`config.mk`:
```
export PLATFORM = asap7
export DESIGN_NAME = voice_sequencer
export DESIGN_NICKNAME = d
export VERILOG_FILES = /design/src/rtl/voice_sequencer.sv
export SDC_FILE = /design/constraint.sdc
export NUM_CORES = 1
export LEC_CHECK = 0
export BUFFER_PORTS_ARGS = -buffer_cell BUFx2_ASAP7_75t_R
export CORE_ASPECT_RATIO = 2
export CORE_MARGIN = 1.2
export CORE_UTILIZATION = 51
export CORNER = WC
export DETAILED_ROUTE_END_ITERATION = 10
export PLACE_DENSITY = 0.7
export SETUP_SLACK_MARGIN = 2.0
export SLEW_MARGIN = 10
export SYNTH_ARGS = -nofsm -noshare
export SYNTH_HDL_FRONTEND = slang
export SYNTH_SLANG_ARGS = --single-unit
export TNS_END_PERCENT = 20
```
`constraint.sdc`:
```
# times in ps, capacitances in fF
create_clock -name clk -period 1875 [get_ports clk]
set_input_delay 187.5 -clock clk [delete_from_list [all_inputs] [get_ports clk]]
set_output_delay 187.5 -clock clk [all_outputs]
set_load 1 [all_outputs]
```
`src/rtl/voice_sequencer.sv`:
```
// voice_sequencer: time-multiplexes one wavetable ROM read port across NUM_VOICES
// phase accumulators and mixes the returned samples into one averaged output.
//   clk          system clock
//   nreset       asynchronous active-low reset
//   cfg_valid    config write request
//   cfg_ready    high only while idle; write accepted when cfg_valid && cfg_ready
//   cfg_voice    target voice of a config write
//   cfg_freq     phase increment per sample tick
//   cfg_gate     1 = note on, 0 = note off
//   rom_addr     registered ROM address (top ADDR_W bits of the voice phase)
//   rom_data     ROM sample, valid the cycle after its address is presented
//   mix_out      average of all voice samples, midscale when silent
//   sample_valid one-cycle pulse when mix_out updates
//   active_mask  current gate bit per voice
module voice_sequencer #(
    parameter int NUM_VOICES = 8,
    parameter int PHASE_W    = 32,
    parameter int ADDR_W     = 12,
    parameter int DATA_W     = 24,
    parameter int SAMPLE_DIV = 100
) (
    input  logic                          clk,
    input  logic                          nreset,
    input  logic                          cfg_valid,
    output logic                          cfg_ready,
    input  logic [$clog2(NUM_VOICES)-1:0] cfg_voice,
    input  logic [PHASE_W-1:0]            cfg_freq,
    input  logic                          cfg_gate,
    output logic [ADDR_W-1:0]             rom_addr,
    input  logic [DATA_W-1:0]             rom_data,
    output logic [DATA_W-1:0]             mix_out,
    output logic                          sample_valid,
    output logic [NUM_VOICES-1:0]         active_mask
);
    localparam int SW    = $clog2(NUM_VOICES);
    localparam int TW    = $clog2(SAMPLE_DIV);
    localparam int ACC_W = DATA_W + SW;
    localparam logic [DATA_W-1:0] MID = {1'b1, {(DATA_W-1){1'b0}}};

    typedef enum logic [1:0] {IDLE, FETCH, DRAIN, PUBLISH} state_t;

    state_t              state;
    logic [TW-1:0]       tick_cnt;
    logic [SW-1:0]       slot;
    logic [SW-1:0]       next_slot;
    logic [PHASE_W-1:0]  phase [NUM_VOICES];
    logic [PHASE_W-1:0]  freq  [NUM_VOICES];
    logic [NUM_VOICES-1:0] gate;
    logic [ACC_W-1:0]    acc;
    logic                pipe_valid;
    logic                pipe_gate;
    logic                tick;
    logic                accept;

    assign tick        = tick_cnt == TW'(SAMPLE_DIV - 1);
    assign cfg_ready   = state == IDLE;
    assign accept      = cfg_valid && cfg_ready;
    assign active_mask = gate;
    assign next_slot   = slot + SW'(1);

    always_ff @(posedge clk or negedge nreset) begin
        if (!nreset)
            tick_cnt <= '0;
        else
            tick_cnt <= tick ? '0 : tick_cnt + TW'(1);
    end

    // Config writes only land in IDLE, so they never collide with the
    // per-slot phase update done in FETCH.
    always_ff @(posedge clk or negedge nreset) begin
        if (!nreset) begin
            for (int i = 0; i < NUM_VOICES; i++) begin
                phase[i] <= '0;
                freq[i]  <= '0;
            end
            gate <= '0;
        end else if (accept) begin
            freq[cfg_voice] <= cfg_freq;
            gate[cfg_voice] <= cfg_gate;
            // a fresh note always starts from phase 0
            if (cfg_gate && !gate[cfg_voice])
                phase[cfg_voice] <= '0;
        end else if (state == FETCH) begin
            phase[slot] <= gate[slot] ? phase[slot] + freq[slot] : '0;
        end
    end

    // The address for a slot is its phase before that slot's update, so it is
    // issued one cycle ahead (slot 0 on the tick edge). Each ROM word is then
    // accumulated in the FETCH cycle after its address, tagged by pipe_valid.
    always_ff @(posedge clk or negedge nreset) begin
        if (!nreset) begin
            state        <= IDLE;
            slot         <= '0;
            rom_addr     <= '0;
            acc          <= '0;
            pipe_valid   <= 1'b0;
            pipe_gate    <= 1'b0;
            mix_out      <= MID;
            sample_valid <= 1'b0;
        end else begin
            sample_valid <= 1'b0;
            pipe_valid   <= state == FETCH;
            pipe_gate    <= gate[slot];
            if (pipe_valid)
                acc <= acc + ACC_W'(pipe_gate ? rom_data : MID);
            case (state)
                IDLE: begin
                    if (tick) begin
                        state    <= FETCH;
                        slot     <= '0;
                        acc      <= '0;
                        rom_addr <= phase[0][PHASE_W-1 -: ADDR_W];
                    end
                end
                FETCH: begin
                    slot <= next_slot;
                    if (slot == SW'(NUM_VOICES - 1))
                        state <= DRAIN;
                    else
                        rom_addr <= phase[next_slot][PHASE_W-1 -: ADDR_W];
                end
                DRAIN: state <= PUBLISH;
                PUBLISH: begin
                    mix_out      <= acc[ACC_W-1:SW];
                    sample_valid <= 1'b1;
                    state        <= IDLE;
                end
            endcase
        end
    end
endmodule

```
==> Word-level counts from Yosys, hierarchy flattened <==
Index checks and enable logic that the tools add are counted.
{ "word_totals": {"ff_bits": 598, "in_bits": 63} }
{ "op_classes": {"add_sub_neg": 4, "order_cmp": 8, "eq_ne": 9, "n_mux": 40, "bitwise_logic": 5, "reduce_logical": 13} }
{ "op_table": {"columns": ["cell", "count"], "rows": [
  ["256-bit 2-to-1 mux", 3],
  ["256-bit bitwise mux", 2],
  ["32-bit binary-select mux with 3-bit select", 3],
  ["32-bit 2-to-1 mux", 9],
  ["256-bit AND", 1],
  ["256-bit inverter", 1],
  ["32-bit demux with 3-bit select", 2],
  ["27-bit 2-to-1 mux", 3],
  ["32-bit adder", 1],
  ["27-bit by 24-bit adder with 27-bit output", 1],
  ["12-bit 2-to-1 mux", 2],
  ["24-bit 2-to-1 mux", 1],
  ["12-bit one-hot mux with 2 select lines", 1],
  ["4-bit greater-or-equal comparator (second input constant)", 3],
  ["3-bit inverter with 4-bit output", 3],
  ["8-bit bitwise mux", 1],
  ["3-bit by 4-bit < comparator with 1-bit output (second input constant)", 2],
  ["4-bit by 1-bit < comparator with 1-bit output (second input constant)", 2],
  ["2-bit one-hot mux with 4 select lines", 1],
  ["7-bit by 1-bit adder with 7-bit output (second input constant)", 1],
  ["7-bit equality test (second input constant)", 1],
  ["7-bit 2-to-1 mux", 1],
  ["1-bit binary-select mux with 3-bit select", 2],
  ["2-bit by 1-bit != test with 1-bit output (second input constant)", 3],
  ["17 further kinds", 29]
]} }

==> Logic depth before layout (Yosys ltp) <==
Gate-level depths: netlist of run 1.
{ "depth": {"ltp_word": 9, "depth_mapped": 19, "ltp_nobuf": 15} }

==> Worst setup path after synthesis of run 1 <==
No wires, ideal clock.
{ "synth_timing": {"path_type": "register to register", "startpoint": "reg pipe_gate", "endpoint": "reg acc[25]", "arrival_ps": 915.1, "setup_slack_ps": 926.6, "stages_incl_launch_ff": 20, "n_path_buf": 5, "period_less_slack_ps": 948.4, "path_cell_list": "DFFASRHQNx1 > BUFx2 > BUFx2 > BUFx2 > BUFx2 > OR3x1 > FAx1 > OA21x2 > AO21x1 > AOI21x1 > OA21x2 > OA21x2 > OA21x2 > OA21x2 > OA21x2 > AO221x1 > AO21x1 > OAI21x1 > OA211x2 > BUFx2"} }
{ "synth_via": {"elab_chain_len": 5} }
{ "synth_lines": {"columns": ["element", "line_no", "text"], "rows": [
  ["start: declaration", "51", "logic pipe_gate;"],
  ["start signal: assignment", "104", "pipe_gate <= gate[slot];"],
  ["24-bit 2-to-1 mux *", "106", "acc <= acc + ACC_W'(pipe_gate ? rom_data : MID);"],
  ["27-bit by 24-bit adder with 27-bit output *", "106", null],
  ["27-bit 2-to-1 mux *", "105", "if (pipe_valid)"],
  ["27-bit 2-to-1 mux", "109", "if (tick) begin"],
  ["27-bit 2-to-1 mux *", "107", "case (state)"],
  ["end signal: assignment", "106", null],
  ["end: declaration", "49", "logic [ACC_W-1:0] acc;"]
]} }
Mark *: on every way between the ends. The rest lies on a longest branch, timed or not.
A chain may end at the register's enable or synchronous reset.

==> Worst setup path after layout of run 1 <==
{ "layout_timing": {"startpoint": "reg slot[1]", "endpoint": "reg phase[248] (netlist bit)"} }
{ "layout_via": {"elab_chain_len": 9, "word_cells_on_any_way": 19, "cone_classes": "1 x add/sub; 2 x order compare; 14 x mux; 1 x bitwise; 1 x reduce/logical"} }
{ "layout_lines": {"columns": ["element", "line_no", "text"], "rows": [
  ["start: declaration", "44", "logic [SW-1:0] slot;"],
  ["start signal: assignment", "117", "slot <= next_slot;"],
  ["3-bit inverter with 4-bit output", "84", "phase[slot] <= gate[slot] ? phase[slot] + freq[slot] : '0;"],
  ["32-bit binary-select mux with 3-bit select", "84", null],
  ["32-bit 2-to-1 mux (implied by the code) (2 in a row)", "84", null],
  ["32-bit adder", "84", null],
  ["32-bit 2-to-1 mux", "84", null],
  ["256-bit bitwise mux *", "84", null],
  ["256-bit 2-to-1 mux *", "83", "end else if (state == FETCH) begin"],
  ["256-bit 2-to-1 mux *", "77", "end else if (accept) begin"],
  ["end signal: indexed assignment", "84", null],
  ["end: declaration", "46", "logic [PHASE_W-1:0] phase [NUM_VOICES];"]
]} }
Mark *: on every way between the ends. The rest lies on a longest branch, timed or not. The select of a mux whose other input is x is not followed.

==> impl_metrics.tcl, run 1 <==
set metrics [dict create \
    vias 36501 \
    dieArea_um2 1170 \
    slew_headroom_pct 7.44 \
    finalCriticalPeriod_ps 1233 \
    cp-start-kind "flop" \
    postCtsSetupBuffers 0 \
    async_reset_ff_share_pct 100 \
    critical_path_required_ps 1958 \
    cts_max_level 1 \
    yosys_warnings 1 \
    period_share_pct 65.8 \
    clock_power_share_pct 35.3 \
    power_frac_comb_pct 24.2 \
    root_buffer "BUFx16f" \
    rrSetupSlack_ps 642 \
    status "finished, final reports clean" \
    firstDrtPassIters 4 \
    synth.most_common_cell "DFFASRHQNx1" \
    synthTopCellsByArea "DFFASRHQNx1, AO21x1, BUFx2, NOR2x1, AO32x1" \
    slew_violations 0 \
    wl_per_cell_um 3.03 \
    postSynthCellCount 3660 \
    hpwl_um 8710 \
    hold_viol 0 \
    ys_seq_area_share_pct 44.1 \
    switching_share_pct 31.2 \
    dp_slack_ps 663 \
    cp.arrival_ps 1316 \
    max-cap-violations 0 \
    rsz0062_at_grt "false" \
    fillCellCount 5249 \
    track_usage_pct 13.2 \
    ir_drop_v 0.00113 \
    m4_usage_pct 1.74 \
    synth_cell_types 47 \
    drive_gt1_share_pct 23.1 \
    cts_buffers 30 \
    cts.sinks 598 \
    area_growth_pct 6.64 \
    core_area_um2 996 \
    cts_buffer_depth 3 \
    crit_slowest_cell "BUFx2" \
    grt_first_pass_wirelength_um 19300 \
    cp_num_buf_inv 4 \
    vias_per_cell 8.36 \
    clk_latency_ps 127 \
    busiest_layer "M3" \
    fin_nets 4080 \
    final_cells 4368 \
    synth_ff_type "DFFASRHQNx1" \
    path_clk_slew_ps 26 \
    drc 0 \
    finClkSkew_ps 16.7 \
    power_density_nw_per_um2 1320 \
    rows 165 \
    holdBufCountCts 0 \
    final_antenna_net_count 0 \
    grt.m2_usage_pct 26.1 \
    io_pins 109 \
    dp.cells 4311 \
    crit_top_cell "AO21x1" \
    cp_cell_sequence "BUFx5, INVx4, BUFx2, AO21x1, OA211x2, AOI21x1, FAx1, INVx1, AO211x2, AO32x1, AO21x2, AO21x1, AO221x1, AO21x1, AO21x1, XOR2x2, AO32x1" \
    cts-resized-gates 0 \
    power.leakage_nw 5560 \
    initial_utilization_pct 51.6 \
    hold_path_class "primary input to async pin" \
    synth_area_leader_cell "DFFASRHQNx1" \
    p_int_w 0.000491 \
    use_m3_pct 32.1 \
    crit_path_max_fanout 51 \
    die_w_um 24.8 \
    power_switching_w 0.000225 \
    grt_pass1_vias 32486 \
    grt_max_degree 105 \
    cp_top_family "compound AO/OA/AOI/OAI gates" \
    critPathCaptureType "flop" \
    synth_top_area_share_pct 44.1 \
    ys_ff_latch 598 \
    synth_common_cells "DFFASRHQNx1, AO21x1, BUFx2, INVx1, NOR2x1" \
    postSynthAreaPerCell_um2 0.140 \
    path_class "flop to flop" \
    wl_um 13200 \
    p_seq_share_pct 40.5 \
    cts_tree "built" \
    gp_congestion 0.608 \
    overflow 0 \
    tightestPinTransition_ps 296 \
    dr.first_iter.drc_count 986 \
    setup_tns_ps 0 \
    io_buffers 108 \
    die_h_um 47.3 \
    n_antenna_cell 0 \
    syn_area_um2 514 \
    max_freq_mhz 811 \
    slowest_delay_ps 146 \
    timing.final.ws_setup_ps 642 \
    setup-violations-final 0 \
]
==> layer usage <==
metal  routed length, um  vias to the layer above  share of wire, %
M1                     -                    12616                 -
M2                  3840                    20882                29
M3                  7520                     2734                57
M4                  1360                      265                10
M5                   520                        2               3.9
M6                     0                        2                 0
M7                     2                        -             0.015
==> cell usage in the layout, fill, tap and decap left out, drive strengths merged, types with 7 or more instances in the layout <==
| cell | Yosys | final |
|---|---|---|
| AND3 | 74 | 74 |
| INV | 329 | 335 |
| OA31 | 7 | 7 |
| OA211 | 138 | 138 |
| BUF | 448 | 219 |
| AO21 | 428 | 428 |
| AO22 | 7 | 7 |
| MAJ | 27 | 27 |
| OR4 | 34 | 34 |
| AND4 | 15 | 15 |
| DFFASRHQN | 598 | 598 |
| AO221 | 36 | 36 |
| OAI21 | 63 | 63 |
| TIEHI | 1 | 598 |
| AO222 | 7 | 7 |
| OR2 | 46 | 46 |
| NOR2 | 322 | 322 |
| OA22 | 17 | 17 |
| XOR2 | 55 | 55 |
| AO211 | 7 | 7 |
| OA21 | 116 | 116 |
| OAI22 | 94 | 94 |
| XNOR2 | 44 | 44 |
| AND2 | 207 | 207 |
| NAND2 | 191 | 191 |
| AOI211 | 8 | 8 |
| OR3 | 75 | 75 |
| AO32 | 185 | 185 |
| AOI21 | 40 | 40 |
| OA222 | 19 | 19 |
==> metrics by stage <==
step                utilization [%]  cell area, um^2  power [W]  hold WS [ps]
floorplan                         -              540   0.000438          78.4
global placement               53.2              530   0.000467          82.0
detailed placement             53.2              530   0.000469          83.2
CTS                            55.0              547   0.000720          65.6
global route                   55.0              548   0.000740          68.9
finish                         55.0              548   0.000722          73.4
==> sequential cells by signal, summed over array words and instances (netlist names) <==
name	count
acc	27
active_mask	8
freq	256
mix_out	24
phase	256
pipe_gate	1
pipe_valid	1
rom_addr	12
sample_valid	1
slot	3
state	2
tick_cnt	7
==> cell families (layout without fill, tap and decap cells) <==
group | Yosys count | after routing | synth area share (%)
flops | 598 | 598 | 44.1
buf+inv | 777 | 558 | 9.41
fa+ha+maj | 29 | 29 | 0.769
simple gates | 971 | 971 | 16.8
other cells | 1 | 598 | 0.00851
compound gates | 1185 | 1185 | 25.8
xor+xnor | 99 | 99 | 3.09
==> worst register-to-register path, stage by stage (launching register included) <==
cell and delay, ps:
DFFASRHQNx1 132, BUFx5 92, INVx4 139, BUFx2 164, AO21x1 53, OA211x2 41
AOI21x1 24, FAx1 58, INVx1 29, AO211x2 42, AO32x1 56, AO21x2 58
AO21x1 45, AO221x1 55, AO21x1 50, AO21x1 42, XOR2x2 68, AO32x1 45
==> power groups by stage <==
stage                     sequential (W)  clock [W]  combinational [W]
after global routing            0.000294   0.000263           0.000182
after floorplan                 0.000292          0           0.000146
final                           0.000292   0.000254           0.000175
after CTS                       0.000292   0.000255           0.000173
after global placement          0.000296          0           0.000171
after detailed placement        0.000297          0           0.000172
==> path summary, 6_finish.rpt <==
path                                        start                      to  depth (start not counted)
setup / recovery              slot[1]$_DFFE_PN0P_  phase[248]$_DFFE_PN0P_                         17
hold / removal                             nreset   freq[122]$_DFFE_PN0P_                          1
setup reg to reg              slot[1]$_DFFE_PN0P_  phase[248]$_DFFE_PN0P_                         17
hold reg to reg            phase[129]$_DFFE_PN0P_  phase[129]$_DFFE_PN0P_                          1
max in group asynchronous                  nreset     freq[4]$_DFFE_PN0P_                          3
min in group clk           phase[129]$_DFFE_PN0P_  phase[129]$_DFFE_PN0P_                          1
==> final cells by class <==
type / instances / area [um^2] / area share (%)
sequential: 598 / 227 / 41.4
timing repair buffer: 174 / 14.6 / 2.67
tap: 330 / 9.62 / 1.76
inverter: 329 / 14.6 / 2.66
tie: 598 / 26.2 / 4.77
clock buffer: 45 / 15.6 / 2.84
multi-input combinational: 2284 / 239 / 43.6
clock inverter: 10 / 1.95 / 0.357
Power figures use the tool's default switching activity.
==> run 2, diff against run 1 <==
Settings changed: ABC_AREA set to 1, PLACE_DENSITY 0.7 to 0.72.
Clock period 1875 ps to 1005 ps, I/O delays scaled along.
==> run 2 against run 1 <==
Against the previous run:
- area after synthesis grew 23%
- critical path type unchanged
- largest cell class unchanged
- highest routed layer unchanged
- register-to-register slack lost 610 ps
- routed wire length grew 27%
==> impl_metrics.tcl, run 2 <==
set metrics [dict create \
    status "finished, final reports clean" \
    synth-compound-area-share_pct 24.1 \
    fin_nets 5455 \
    wl_um 16900 \
    ys_ff_latch 598 \
    m2_length_um 4830 \
    fin_util_pct 55.0 \
    async_reset_ff_share_pct 100 \
    critPathCaptureType "flop" \
    n_antenna_cell 0 \
    whs_ps 13.4 \
    cts-resized-gates 0 \
    cts_max_level 1 \
    cts.sinks 598 \
    final_antenna_net_count 0 \
    synth_fa_ha_area_share_pct 0.0647 \
    layout_commonest_cell "NOR2x1" \
    synth-simple-area-share_pct 29.6 \
    clk_latency_ps 132 \
    postSynthAreaPerCell_um2 0.130 \
    dieArea_um2 1420 \
    dp_slack_ps 47.6 \
    grt_first_pass_wirelength_um 24800 \
    synth_comb_area_leader "simple AND/OR/NAND/NOR gates" \
    path_class "flop to flop" \
    core_area_um2 1220 \
    slew_violations 0 \
    power_density_nw_per_um2 3080 \
    cts_buffer_depth 3 \
    hpwl_um 12000 \
    ys_seq_area_share_pct 35.9 \
    synth_area_leader_cell "DFFASRHQNx1" \
    synthXorXnorAreaFrac_pct 2.01 \
    postSynthCellCount 4851 \
    largestRegisters "freq (256), phase (256), acc (27)" \
    grt_max_degree 98 \
    dr.first_iter.drc_count 887 \
    timing.final.ws_setup_ps 36.6 \
    period_share_pct 96.4 \
    wl_per_cell_um 2.92 \
    firstDrtPassIters 4 \
    synth_cell_types 42 \
    cp-start-kind "flop" \
    rsz0062_at_grt "false" \
    max_freq_mhz 1030 \
    io_buffers 108 \
    rows 183 \
    route.m4.wl_um 1630 \
    drc 0 \
    setup-violations-final 0 \
    area_growth_pct 6.76 \
    tightestPinTransition_ps 271 \
    synth.most_common_cell "NOR2x1" \
    power.leakage_nw 6500 \
    synthTopCellsByArea "DFFASRHQNx1, NOR2x1, AOI21x1, OAI21x1, AO21x1" \
    die_w_um 27.3 \
    hold_viol 0 \
    synth_top_area_share_pct 35.9 \
    overflow 0 \
    cts_buffers 31 \
    cp.arrival_ps 1049 \
    syn_area_um2 631 \
    cts_tree "built" \
    wl_m3_um 9520 \
    fillCellCount 6570 \
    die_h_um 52.1 \
    finClkSkew_ps 16.9 \
    synth_common_cells "NOR2x1, DFFASRHQNx1, INVx1, AOI21x1, AO21x1" \
    slew_headroom_pct 15.3 \
    finalCriticalPeriod_ps 968 \
    root_buffer "BUFx16f" \
    max-cap-violations 0 \
    crit_path_max_fanout 97 \
    initial_utilization_pct 51.5 \
    vias_per_cell 7.93 \
    grt_pass1_vias 41465 \
    final_cell_mix "NOR2x1, DFFASRHQNx1, TIEHIx1" \
    gp_congestion 0.660 \
    setup_tns_ps 0 \
    track_usage_pct 14.0 \
    hold_path_class "primary input to async pin" \
    drive_gt1_share_pct 15.4 \
    path_clk_slew_ps 25 \
    vias 45783 \
    yosys_warnings 1 \
    ir_drop_v 0.00146 \
    critical_path_required_ps 1085 \
    io_pins 109 \
    synth_ff_type "DFFASRHQNx1" \
]
-- run 2: worst paths after layout --
kind                                   startpoint                     end  slack [ps]  depth (start not counted)
max                           slot[0]$_DFFE_PN0P_  phase[216]$_DFFE_PN0P_          37                         17
min                                        nreset  phase[237]$_DFFE_PN0P_          13                          2
max reg2reg                   slot[0]$_DFFE_PN0P_  phase[216]$_DFFE_PN0P_          37                         17
min reg2reg                phase[219]$_DFFE_PN0P_  phase[219]$_DFFE_PN0P_          85                          1
max in group asynchronous                  nreset  phase[208]$_DFFE_PN0P_         681                          4
min in group clk                     cfg_freq[26]    freq[90]$_DFFE_PN0P_          14                          2
-- run 2: repair_timing --
item | in CTS | in global routing
hold buffers | 1 | 0
endpoints found under the setup margin | 0 | 7
endpoints found under the hold margin | 20 | 0
setup buffers | 0 | 1
-- run 2: area by class of cell --
class	instances	area, um^2	share of cell area, %
well taps	366	10.7	1.58
flip-flops and latches	598	227	33.7
clock inverters	12	1.14	0.169
repair buffers	264	23.1	3.43
tie cells	598	26.2	3.88
inverters	419	19.1	2.84
multi-input cells	3478	352	52.2
clock buffers	42	14.7	2.18
-- run 2: metrics by stage --
stage	instance area [um^2]	total power [W]	std cells
global route	673	0.00213	5777
CTS	673	0.00206	5776
detailed placement	657	0.00161	5721
global placement	657	0.00160	5721
floorplan	657	0.00146	5448
finish	673	0.00208	5777
-- run 2: critical path, cell delays in order (launching register included) --
cell	delay, ps
DFFASRHQNx1	103
BUFx6f	48
CKINVDCx16	51
BUFx6f	71
NOR2x1	23
OAI21x1	23
AOI21x1	21
NOR2x1	49
NOR2x2	44
FAx1	61
INVx1	51
AOI21x1	48
OAI21x1	50
NAND3x1	49
NAND2x1	22
AOI21x1	92
NAND2x1	34
OAI22x1	27
-- run 2: kinds of logic (layout without fill, tap and decap cells) --
family	Yosys count	after routing
XOR/XNOR	79	79
AO/OA/AOI/OAI	1374	1374
AND/OR/NAND/NOR	2023	2023
other	1	598
flip-flops	598	598
adder cells (fa/ha/maj)	2	2
buffers and inverters	774	737
-- run 2: layer usage --
| layer | vias up | share of wire [%] | GRT usage (%) |
|---|---|---|---|
| M7 | - | 0.071 | 0.0849 |
| M6 | 6 | 0.0059 | 0 |
| M5 | 8 | 5.1 | 4.47 |
| M4 | 398 | 9.7 | 1.78 |
| M3 | 3147 | 56 | 33.4 |
| M2 | 25944 | 29 | 27.5 |
| M1 | 16280 | - | - |
-- run 2: report_power, final --
group	switching, W	internal (W)	leakage, nW
clock network	0.000201	0.000263	345
registers	0.000101	0.000602	1390
logic	0.000565	0.000338	4770
==> run 3, diff against run 2 <==
Settings changed: BUFFER_PORTS_ARGS -buffer_cell BUFx2_ASAP7_75t_R to unset, CORE_ASPECT_RATIO 2 to 0.6, DONT_BUFFER_PORTS set to 1, PLACE_DENSITY 0.72 to 0.71.
==> run 3 against run 2 <==
Against the previous run:
- clock power is 13% higher
- utilization shrank 0.32 points
- via count up 2.1%
- sequential power is 0.6% higher
- first-iteration DRC count up 25%
- sequential share of layout area rose by 0.24 points
- critical path type unchanged
- critical endpoint is now phase[244]$_DFFE_PN0P_
- largest cell class unchanged
==> impl_metrics.tcl, run 3 (synthesis gave the netlist of run 2 again) <==
set metrics [dict create \
    status "finished, final reports clean" \
    dp.cells 5492 \
    path_class "flop to flop" \
    initial_utilization_pct 51.6 \
    area_growth_pct 6.01 \
    tightestPinTransition_ps 301 \
    power_density_nw_per_um2 3190 \
    cp.arrival_ps 1071 \
    drive_gt1_share_pct 14.4 \
    cts.sinks 598 \
    cts_buffers 35 \
    dr.first_iter.drc_count 1112 \
    crit_top_cell "AOI21x1" \
    die_w_um 47.8 \
    rows 100 \
    cts_tree "built" \
    io_buffers 0 \
    period_share_pct 98.0 \
    postCtsSetupBuffers 0 \
    m2_length_um 6130 \
    final_cells 5595 \
    largestRegisters "freq (256), phase (256), acc (27)" \
    slowest_delay_ps 112 \
    cts_buffer_depth 3 \
    critPathCaptureType "flop" \
    firstDrtPassIters 4 \
    cts_max_level 2 \
    wl_per_cell_um 3.07 \
    dieArea_um2 1420 \
    crit_slowest_cell "DFFASRHQNx1" \
    core_area_um2 1220 \
    final_cell_mix "NOR2x1, DFFASRHQNx1, TIEHIx1" \
    setup_tns_ps 0 \
    clk_latency_ps 120 \
    slew_violations 0 \
    dp_slack_ps 37.6 \
    hold_path_class "primary input to async pin" \
    crit_path_max_fanout 19 \
    finalCriticalPeriod_ps 985 \
    cp-start-kind "flop" \
    grt_pass1_vias 39734 \
    layout_commonest_cell "NOR2x1" \
    cp_num_buf_inv 4 \
    fin_nets 5383 \
    wl_m3_um 7380 \
    vias_per_cell 8.35 \
    die_h_um 29.6 \
    vias 46736 \
    power.leakage_nw 6480 \
    track_usage_pct 14.2 \
    n_antenna_cell 0 \
    grt_first_pass_wirelength_um 25000 \
    route.m4.wl_um 3340 \
    hold_viol 0 \
    root_buffer "BUFx16f" \
    final_antenna_net_count 0 \
    gp_congestion 0.625 \
    setup-violations-final 0 \
    wl_um 17200 \
    grt_max_degree 91 \
    critical_path_required_ps 1091 \
    finClkSkew_ps 13.4 \
    overflow 0 \
    ir_drop_v 0.00188 \
    path_clk_slew_ps 22 \
    cp_top_family "compound AO/OA/AOI/OAI gates" \
    rsz0062_at_grt "false" \
    timing.final.ws_setup_ps 20.1 \
    cp_cell_sequence "BUFx3, BUFx2, NOR2x1, OAI21x1, AOI21x1, NOR2x1, NOR2x2, FAx1, INVx1, AOI21x1, NOR2x1, INVx1, AOI21x1, AND2x2, OAI21x1, NAND3x1, AOI21x1" \
    max-cap-violations 0 \
    hpwl_um 11800 \
    drc 0 \
    max_freq_mhz 1020 \
    slew_headroom_pct 5.89 \
    io_pins 109 \
    power.total_w 0.00214 \
]
## run 3: worst paths after layout
check	slack, ps	cells after the start	end	start
setup reg to reg	20	17	phase[244]$_DFFE_PN0P_	slot[0]$_DFFE_PN0P_
hold reg to reg	83	1	rom_addr[3]$_DFFE_PN0P_	rom_addr[3]$_DFFE_PN0P_
setup / recovery	20	17	phase[244]$_DFFE_PN0P_	slot[0]$_DFFE_PN0P_
max in group asynchronous	646	4	acc[23]$_DFF_PN0_	nreset
hold / removal	12	2	freq[38]$_DFFE_PN0P_	nreset
min in group clk	26	2	freq[59]$_DFFE_PN0P_	cfg_freq[27]
## run 3: final cells by class
cell class                      count  area (um^2)
Fill cell                        6320          555
Clock inverter                     14         2.03
Sequential cell                   598          227
Tie cell                          598         26.2
Timing Repair Buffer              188         18.2
Multi-Input combinational cell   3478          352
Inverter                          419         19.1
Clock buffer                       49         17.4
Tap cell                          251         7.32
## run 3: what timing repair did
action,in CTS,in global routing
hold buffers,34,0
gates resized for setup,0,2
setup endpoints to repair,0,31
hold endpoints to repair,318,0
## run 3: stage by stage
| stage | instance area, um^2 | util, % | hold WS, ps |
|---|---|---|---|
| finish | 669 | 54.7 | 12.1 |
| global route | 669 | 54.7 | 7.73 |
| CTS | 668 | 54.6 | 1.99 |
| detailed placement | 646 | 52.8 | 83.9 |
| global placement | 646 | 52.8 | 83.7 |
| floorplan | 657 | - | 57.7 |
## run 3: metal layers
layer,global-route usage (%),vias up,share of wire [%]
M1,-,16142,-
M5,1.49,21,1.7
M3,25.1,4194,43
M4,7.09,310,19
M7,0,-,0.017
M2,36.5,26067,36
M6,0.219,2,0.23
## run 3: power breakdown
| group | total [W] | leakage (nW) | internal [W] | switching [W] |
|---|---|---|---|---|
| logic | 0.000904 | 4690 | 0.000335 | 0.000565 |
| registers | 0.000708 | 1390 | 0.000602 | 0.000104 |
| clock network | 0.000524 | 409 | 0.000311 | 0.000212 |
